`src/rtl/taylor_rr_scheduler.sv`:
```
// Round-robin front end that shares one Taylor cosine core among N requesters.
// Handles the core start/ready handshake, tags each result with its requester, and aborts hung operations with a watchdog.
module taylor_rr_scheduler #(
  parameter int N       = 4,
  parameter int W       = 24,
  parameter int TIMEOUT = 64
) (
  input  logic                 clock,
  input  logic                 reset,
  input  logic [N-1:0]         req,
  input  logic [N*W-1:0]       angle_in,
  output logic [N-1:0]         res_valid,
  output logic [W-1:0]         res_data,
  output logic [$clog2(N)-1:0] res_id,
  output logic                 res_err,
  output logic                 busy,
  output logic                 err_sticky,
  output logic                 core_reset,
  output logic                 core_start,
  output logic [W-1:0]         core_angle,
  input  logic                 core_ready,
  input  logic [W-1:0]         core_result
);

  localparam int IW = $clog2(N);
  localparam int CW = $clog2(TIMEOUT) + 1;

  typedef enum logic [1:0] {S_IDLE, S_START, S_WAIT, S_DONE} state_t;

  state_t          state, next_state;
  logic [IW-1:0]   ptr;
  logic [IW-1:0]   cur_id;
  logic [CW-1:0]   wd;
  logic [1:0]      rst_sync;
  logic            grant_found;
  logic [IW-1:0]   grant_id;
  logic            grant;
  logic            capture;
  logic            abort;
  logic            wd_expired;

  // Reset asserts immediately; release (and the post-abort pulse) shifts out through two flops.
  always_ff @(posedge clock or posedge reset) begin
    if (reset) rst_sync <= 2'b11;
    else       rst_sync <= abort ? 2'b11 : {rst_sync[0], 1'b0};
  end

  assign core_reset = rst_sync[1];

  // Walk from the highest offset down so the lowest offset from ptr wins.
  always_comb begin
    // NOTE: every combinational output gets a default first so no path infers a latch.
    int idx;
    idx         = 0;
    grant_found = 1'b0;
    grant_id    = '0;
    for (int i = N - 1; i >= 0; i--) begin
      idx = (int'(ptr) + i) % N;
      if (req[IW'(idx)]) begin
        grant_found = 1'b1;
        grant_id    = IW'(idx);
      end
    end
  end

  assign wd_expired = (wd == CW'(TIMEOUT - 1));

  always_comb begin
    next_state = state;
    grant      = 1'b0;
    capture    = 1'b0;
    abort      = 1'b0;
    case (state)
      S_IDLE: begin
        if (grant_found && !core_reset) begin
          grant      = 1'b1;
          next_state = S_START;
        end
      end
      S_START: begin
        // A stale ready from the previous result means the core has not accepted yet.
        if (wd_expired) begin
          abort      = 1'b1;
          next_state = S_DONE;
        end else if (!core_ready) begin
          next_state = S_WAIT;
        end
      end
      S_WAIT: begin
        if (core_ready) begin
          capture    = 1'b1;
          next_state = S_DONE;
        end else if (wd_expired) begin
          abort      = 1'b1;
          next_state = S_DONE;
        end
      end
      S_DONE:  next_state = S_IDLE;
      default: next_state = S_IDLE;
    endcase
  end

  // NOTE: state registers use non-blocking assignments so every flop samples pre-edge values.
  always_ff @(posedge clock or posedge reset) begin
    if (reset) begin
      state      <= S_IDLE;
      ptr        <= '0;
      cur_id     <= '0;
      wd         <= '0;
      core_angle <= '0;
      res_data   <= '0;
      res_err    <= 1'b0;
      err_sticky <= 1'b0;
    end else begin
      state <= next_state;
      if (grant) begin
        cur_id     <= grant_id;
        core_angle <= angle_in[grant_id*W +: W];
        res_err    <= 1'b0;
        wd         <= '0;
      end else if (state == S_START || state == S_WAIT) begin
        wd <= wd + 1'b1;
      end
      if (capture) res_data <= core_result;
      if (abort) begin
        res_data   <= '0;
        res_err    <= 1'b1;
        err_sticky <= 1'b1;
      end
      if (state == S_DONE) ptr <= (cur_id == IW'(N - 1)) ? '0 : cur_id + 1'b1;
    end
  end

  assign core_start = (state == S_START);
  assign busy       = (state != S_IDLE);
  assign res_id     = cur_id;
  assign res_valid  = (state == S_DONE) ? ({{(N-1){1'b0}}, 1'b1} << cur_id) : '0;

endmodule
```
`config.mk`:
```
export PLATFORM = ihp-sg13g2
export DESIGN_NAME = taylor_rr_scheduler
export DESIGN_NICKNAME = d
export VERILOG_FILES = /design/src/rtl/taylor_rr_scheduler.sv
export SDC_FILE = /design/constraint.sdc
export NUM_CORES = 1
export LEC_CHECK = 0
export BUFFER_PORTS_ARGS = -buffer_cell sg13g2_buf_2
export CAP_MARGIN = 20
export CORE_UTILIZATION = 45
export CTS_CLUSTER_SIZE = 8
export DETAILED_ROUTE_END_ITERATION = 7
export HOLD_SLACK_MARGIN = 0.05
export PLACE_DENSITY = 0.79
export SETUP_SLACK_MARGIN = 0.4
export SYNTH_ARGS = -nofsm -noshare
export SYNTH_HDL_FRONTEND = slang
export SYNTH_SLANG_ARGS = --single-unit
```
`constraint.sdc`:
```
create_clock -name clock -period 1.8 [get_ports clock]
set_input_delay 0.45 -clock clock [delete_from_list [all_inputs] [get_ports clock]]
set_output_delay 0.45 -clock clock [all_outputs]
set_load 0.01 [all_outputs]
```
==> results of run 1 <==
[kinds of logic after synthesis]
logic type,after synthesis,share of synthesized area [%]
AND/OR/NAND/NOR,145,20.9
AO/OA/AOI/OAI,143,21.4
buffers and inverters,75,10.8
flip-flops,65,45.6
XOR/XNOR,4,0.832
multiplexers,2,0.520
[power by group]
part / total, mW / switching [mW] / internal [mW]
sequential: 3.03 / 0.242 / 2.78
combinational: 2.55 / 1.34 / 1.20
clock: 1.14 / 0.447 / 0.694
[metrics by stage]
step | std cells | instance area, sq um
detailed placement | 654 | 8810
global placement | 654 | 8810
floorplan | 434 | 6980
finish | 694 | 9410
global route | 694 | 9410
CTS | 687 | 9300
[routing by layer]
layer	wire length, um	global-route usage [%]
Metal2	10300	26.2
Metal3	7960	14.6
Metal4	938	0.956
Metal5	6	0
[cell type report]
class | instances | area (sq um)
fillers | 792 | 5570
flip-flops and latches | 65 | 3190
multi-input cells | 294 | 3080
repair buffers | 272 | 2490
clock buffers | 17 | 392
inverters | 31 | 171
clock inverters | 15 | 81.6
[critical path, delay by kind of cell, from the launching register on]
family | cells | cell delay, ps
flip-flops | 1 | 220
AND/OR/NAND/NOR | 2 | 220
buffers and inverters | 1 | 120
[flip-flops by register name, indices dropped and copies added (netlist names)]
name,cells
res_data,24
rst_sync,2
res_id,2
state,2
core_angle,24
err_sticky,1
res_err,1
wd,7
ptr,2
[cell usage after synthesis]
library cell	count	share of area [%]
a21o_1	3	0.55
a21oi_1	26	3.4
a21oi_2	2	0.42
a221oi_1	24	5.0
a22oi_1	25	3.9
and2_1	27	3.5
and4_1	1	0.21
buf_1	11	1.1
buf_2	14	1.8
buf_4	8	1.7
buf_8	11	3.7
dfrbpq_1	65	46
inv_1	31	2.4
mux2_1	2	0.52
nand2_1	6	0.62
nand2b_1	4	0.52
nand3_1	51	6.6
nand3b_1	2	0.36
nand4_1	3	0.47
nor2_1	5	0.52
nor2_2	1	0.16
nor2b_1	4	0.52
nor2b_2	1	0.18
nor3_1	5	0.65
nor3_2	2	0.47
nor4_2	2	0.62
o21ai_1	63	8.2
or2_1	5	0.65
or3_1	25	4.5
or4_1	1	0.21
xnor2_1	2	0.42
xor2_1	2	0.42
[worst min path at each step]
stage | startpoint | to | slack [ps] | cells past startpoint
5_1_grt | core_result[4] | res_data[4] | 280 | 3
4_1_cts | rst_sync[0] | rst_sync[1] | 270 | 1
3_3_place_gp | rst_sync[0] | rst_sync[1] | 250 | 1
3_5_place_dp | rst_sync[0] | rst_sync[1] | 250 | 1
6_report | rst_sync[0] | rst_sync[1] | 270 | 1
2_1_floorplan | rst_sync[0] | rst_sync[1] | 240 | 1
[what timing repair did]
item / 4_1_cts / 5_1_grt
setup endpoints to repair: 11 / 34
resized for setup: 1 / 17
setup buffers: 1 / 7
pin swaps: 1 / 7
==> results.yml, run 1 <==
clock_network:
  cts_max_level: 4
  postCtsHoldBufs: 0
  tritoncts: "done"
  clkTransAtPathRegs_ps: 30
  clk_latency_ps: 330
  cts-root-buf: "buf_4"
  numCtsBuffers: 17
  cts.sinks: 65
  clockBufferDepth: 2
place:
  port_buffers: 185
  gp_congestion: 0.588
  hpwl_um: 15800
  dpl_worst_slack_ps: 107
worst_setup_path:
  cp_cell_sequence: "nand2_2 -> nor3_2 -> buf_2"
  cp-start-kind: "flop"
  rr_worst_depth: 8
  r2r_slack_ps: 490
  reg2reg_to: "core_angle[0]"
  critical_path.max_stage_delay_ps: 220
  cp-endpoint: "res_valid[1]"
  crit_fanout: 7
  critPathRequiredTime_ps: 1350
  path_class: "flop to output pin"
  crit_start: "state[0]"
  r2r_start: "ptr[0]"
  critical_path_arrival_ps: 890
  cp_slowest_cell: "dfrbpq_2"
  cp-end-kind: "output pin"
yosys:
  yosysSeqAreaShare_pct: 45.6
  syn_avg_cell_area_sq_um: 16.1
  synth.distinct_cells: 32
  ys_seq_elements: 65
  synth_area_sq_um: 6980
  yosysWarnings: 1
  postSynthCellCount: 434
  syn_nets: 561
detailed_routing:
  wirelength_um: 19200
  viasPerCell: 6.11
  drc: 0
  dr.first_iter.drc_count: 408
  antenna_left: 0
  wl_per_cell_um: 27.7
  vias: 4241
  first_pass_iters: 5
global_route:
  grt_pass1_wl_um: 29500
  grt_max_degree: 17
  antenna_found_initial: 0
  grt_pass1_vias: 4328
  track_usage_pct: 10.0
  overflow: 0
floorplan:
  num_io_pins: 186
  std_cell_rows: 32
  die_h_um: 160
  initial_core_util_pct: 46.6
  coreArea_sq_um: 15000
  tap_cells: 0
  die_area_sq_um: 25500
  fp.dieW_um: 160
final_layout:
  final_cell_mix: "202 x buf_2, 63 x o21ai_1, 60 x dfrbpq_1"
  nNetsFinal: 808
  utilization_pct: 62.8
  num_antenna_cells: 0
  drive_above_1_share_pct: 36.3
  area_growth_pct: 34.8
  final_common_cell: "buf_2"
sta:
  setup_ws_ps: 461
  holdWs_ps: 267
  finalCritPeriodShare_pct: 74.4
  period_minus_slack_ps: 1340
  rsz0062_at_grt: "true"
  finClkSkew_ps: 5.40
  setup_viol: 0
  drv_fanout: 1
  finalHoldViolations: 0
  clock.fmax_mhz: 747
  tns_ps: 0
  worstMarginPinSlew_ps: 265
  slew_headroom_pct: 89.4
  slew_viol_final: 0
power:
  irDropWorstVdd_mv: 10.6
  power.total_mw: 6.72
  p_per_area_nw_per_um2: 714
  leakage_nw: 412
run:
  cap_viol_max_count: 0
hold_path:
  hold_class: "flop to flop"
status:
  outcome: "finished, violations left"
  violations: "max-fanout violations"
Note: power is estimated with default switching activity, not from simulation.
==> run 2, diff against run 1 <==
- clock period: 1.8 -> 1.07 ns (I/O delays scaled with it)
==> results.yml, run 2 (synthesis results as in run 1) <==
status:
  outcome: "finished, violations left"
  violations: "max-fanout violations, negative setup slack"
detailed_routing:
  drc: 0
  highest_layer: "Metal5"
  metal4_length_um: 2310
  vias: 5104
  dr_wl_metal3_um: 9960
  first_pass_iters: 4
  wirelength_um: 25400
  dr.first_iter.drc_count: 518
  viasPerCell: 6.25
  antenna_left: 0
  wl_per_cell_um: 31.1
  metal2_length_um: 13100
worst_setup_path:
  path_depth: 8
  rr_worst_depth: 8
  cp-end-kind: "flop"
  r2r_start: "state[0]"
  reg2reg_to: "core_angle[16]"
  critPathRequiredTime_ps: 1280
  crit_family: "simple AND/OR/NAND/NOR gates"
  path_class: "flop to flop"
  critical_path_arrival_ps: 1520
  crit_buf_inv: 3
  cp_slowest_cell: "dfrbpq_2"
  cp-start-kind: "flop"
  cp_cell_sequence: "buf_1 -> or2_1 -> nor3_2 -> nand4_1 -> buf_8 -> buf_8 -> a21oi_1 -> or3_1"
  crit_fanout: 7
  r2r_slack_ps: -240
  path_common_cell: "buf_8"
  critical_path.max_stage_delay_ps: 190
hold_path:
  hold_depth: 3
  hp-start: "core_result[19]"
  hold_class: "input port to flop"
  holdPathEnd: "res_data[19]"
clock_network:
  cts-root-buf: "buf_4"
  cts_max_level: 4
  clockBufferDepth: 2
  clkTransAtPathRegs_ps: 30
  tritoncts: "done"
  clk_latency_ps: 330
  numCtsBuffers: 17
  cts.sinks: 65
sta:
  tns_ps: -6300
  setup_viol: 56
  clock.fmax_mhz: 765
  period_minus_slack_ps: 1310
  holdWs_ps: 127
  finClkSkew_ps: 4.84
  slew_viol_final: 0
  drv_fanout: 1
  rsz0062_at_grt: "true"
  finalHoldViolations: 0
  finalCritPeriodShare_pct: 122
  setup_ws_ps: -238
  slew_headroom_pct: 91.2
  worstMarginPinSlew_ps: 222
global_route:
  grt_pass1_wl_um: 34200
  antenna_found_initial: 0
  overflow: 0
  grt_pass1_vias: 4686
  grt_max_degree: 17
  track_usage_pct: 11.8
place:
  hpwl_um: 16500
  gp_congestion: 0.603
  port_buffers: 185
final_layout:
  nFillCells: 503
  nNetsFinal: 931
  top_regs: "core_angle x24, res_data x24, wd x7"
  area_growth_pct: 75.1
  num_antenna_cells: 0
  multi_input_area_sq_um: 3180
  drive_above_1_share_pct: 46.1
  final_cell_mix: "180 x buf_2, 113 x buf_1, 96 x buf_8"
  final_common_cell: "buf_2"
  seq_area_sq_um: 3250
floorplan:
  die_h_um: 160
  std_cell_rows: 32
  coreArea_sq_um: 15000
  initial_core_util_pct: 46.6
  tap_cells: 0
  die_area_sq_um: 25500
  num_io_pins: 186
  fp.dieW_um: 160
run:
  cap_viol_max_count: 0
power:
  irDropWorstVdd_mv: 24.4
  leakage_nw: 331
  p_per_area_nw_per_um2: 1250
run 2: cell count changes in the layout (fill, tap and decap cells not counted), sizes merged:
cell | before | now
buf | 289 | 412
run 2: where the power goes:
group	switching [mW]	internal [mW]
clock	0.784	1.17
sequential	0.504	4.79
combinational	3.18	4.80
total	4.47	10.8
run 2: worst min-delay path, stage by stage:
cell and delay (ps):
buf_2 60, a22oi_1 70, inv_1 30
run 2: worst max-delay path by stage:
stage / to / slack, ps / start
floorplan: core_angle[3] / -110 / req[0]
global placement: core_angle[4] / -250 / req[0]
detailed placement: core_angle[1] / -580 / req[0]
CTS: res_valid[1] / -140 / state[0]
global route: core_angle[16] / -300 / state[0]
finish: core_angle[16] / -240 / state[0]
run 2: metal layers:
layer	vias to the layer above	GRT usage, %
Metal1	2384	-
Metal2	2378	32.1
Metal3	340	16.6
Metal4	2	0.177
Metal5	-	0
run 2: layout make-up:
type	count	area share (%)
Timing Repair Buffer	395	41.9
Sequential cell	65	26.6
Multi-Input combinational cell	294	26.1
Clock buffer	17	3.21
Inverter	31	1.54
Clock inverter	15	0.668
run 2: timing repair:
| action | in CTS | in global routing |
|---|---|---|
| setup buffers | 56 | 38 |
| endpoints found under the setup margin | 124 | 124 |
| pin swaps | 61 | 34 |
| hold buffers | 0 | 0 |
| endpoints found under the hold margin | 0 | 0 |
| resized for setup | 112 | 84 |
run 2: stage by stage:
stage	setup slack, ps	cells	power [mW]	instance area (sq um)	util (%)
after floorplan	-106	434	7.95	7120	-
after global placement	-251	688	9.72	9460	63.1
after detailed placement	-578	691	9.94	9480	63.3
after CTS	-137	779	13.4	11200	74.8
after global routing	-295	817	15.9	12200	81.6
final	-238	817	15.2	12200	81.6
==> run 3, diff against run 2 <==
- MAX_ROUTING_LAYER: default -> Metal4
==> results.yml, run 3 (synthesis results as in run 1) <==
status:
  outcome: "finished, violations left"
  violations: "max-fanout violations, negative setup slack"
place:
  dpl_worst_slack_ps: -578
  port_buffers: 185
  place_inst: 691
  gp_congestion: 0.759
  hpwl_um: 16500
sta:
  finClkSkew_ps: 5.36
  period_minus_slack_ps: 1250
  setup_viol: 59
  rsz0062_at_grt: "true"
  worstMarginPinSlew_ps: 216
  finalCritPeriodShare_pct: 117
  clock.fmax_mhz: 798
  slew_headroom_pct: 91.4
  drv_fanout: 1
  holdWs_ps: 131
  setup_ws_ps: -184
  tns_ps: -4850
  slew_viol_final: 0
  finalHoldViolations: 0
power:
  leakage_nw: 334
  irDropWorstVdd_mv: 52.0
  power.total_mw: 15.1
  p_per_area_nw_per_um2: 1250
detailed_routing:
  metal2_length_um: 13200
  antenna_left: 0
  dr_wl_metal3_um: 9850
  first_pass_iters: 4
  metal4_length_um: 1920
  vias: 5129
  wirelength_um: 24900
  highest_layer: "Metal4"
  dr.first_iter.drc_count: 593
  viasPerCell: 6.30
  wl_per_cell_um: 30.6
  drc: 0
final_layout:
  top_regs: "core_angle x24, res_data x24, wd x7"
  final_cell_mix: "179 x buf_2, 111 x buf_1, 98 x buf_8"
  seq_area_sq_um: 3250
  nNetsFinal: 928
  nFillCells: 508
  stdcell_count: 814
  drive_above_1_share_pct: 46.2
  final_common_cell: "buf_2"
  multi_input_area_sq_um: 3180
  num_antenna_cells: 0
  area_growth_pct: 74.1
clock_network:
  clkTransAtPathRegs_ps: 30
  tritoncts: "done"
  cts-root-buf: "buf_4"
  clockBufferDepth: 2
  cts_max_level: 4
  numCtsBuffers: 17
  cts.sinks: 65
  postCtsHoldBufs: 0
  clk_latency_ps: 330
worst_setup_path:
  critPathRequiredTime_ps: 1290
  path_common_cell: "buf_4"
  crit_family: "simple AND/OR/NAND/NOR gates"
  cp-start-kind: "flop"
  critical_path_arrival_ps: 1470
  crit_buf_inv: 3
  path_class: "flop to flop"
  critical_path.max_stage_delay_ps: 210
  cp_slowest_cell: "a221oi_1"
  crit_fanout: 8
  cp_cell_sequence: "nand2b_1 -> nand4_1 -> buf_4 -> buf_8 -> buf_4 -> nand3_1 -> a221oi_1 -> or3_1"
  cp-end-kind: "flop"
global_route:
  grt_pass1_wl_um: 34300
  overflow: 0
  track_usage_pct: 16.4
  grt_max_degree: 17
  grt_pass1_vias: 4719
  antenna_found_initial: 0
floorplan:
  std_cell_rows: 32
  num_io_pins: 186
  initial_core_util_pct: 46.6
  coreArea_sq_um: 15000
  die_h_um: 160
  die_area_sq_um: 25500
  tap_cells: 0
  fp.dieW_um: 160
run:
  cap_viol_max_count: 0
hold_path:
  hold_class: "input port to flop"
run 3: final timing paths:
path	endpoint	start	slack, ps	depth (start not counted)
max in group asynchronous	res_data[22]	reset	610	4
min reg2reg	rst_sync[1]	rst_sync[0]	260	1
min	res_data[19]	core_result[19]	130	3
max reg2reg	core_angle[22]	ptr[0]	-180	8
min in group asynchronous	core_angle[16]	reset	250	3
max	core_angle[22]	ptr[0]	-180	8
run 3: area by class of cell:
type                            count  share of cell area, %
Clock inverter                     15                  0.672
Inverter                           31                   1.55
Clock buffer                       17                   3.22
Multi-Input combinational cell    294                   26.2
Sequential cell                    65                   26.8
Timing Repair Buffer              392                   41.6
run 3: stage by stage:
step                      area (sq um)  utilization [%]
after global routing             12200             81.1
final                            12200             81.1
after floorplan                   7120                -
after global placement            9460             63.1
after CTS                        11200             74.8
after detailed placement          9480             63.3
run 3: layer usage:
layer   up-vias  track usage [%]
Metal3      339             16.7
Metal1     2377                -
Metal2     2413             32.1
Metal5        -                -
Metal4        0            0.177
run 3: worst register-to-register path, stage delays in order, from the launching register on:
cell	delay, ps
dfrbpq_2	190
nand2b_1	100
nand4_1	80
buf_4	130
buf_8	90
buf_4	90
nand3_1	120
a221oi_1	210
or3_1	130
run 3: where the power goes:
part	switching (mW)	total, mW	internal (mW)
Clock	0.776	1.94	1.17
Sequential	0.505	5.29	4.79
Combinational	3.17	7.91	4.74
Total	4.45	15.1	10.7
run 3: what timing repair did:
action	4_1_cts	5_1_grt
resized for setup	112	81
pin swaps	61	33
setup endpoints to repair	124	124
setup buffers	56	35
gates cloned	0	0
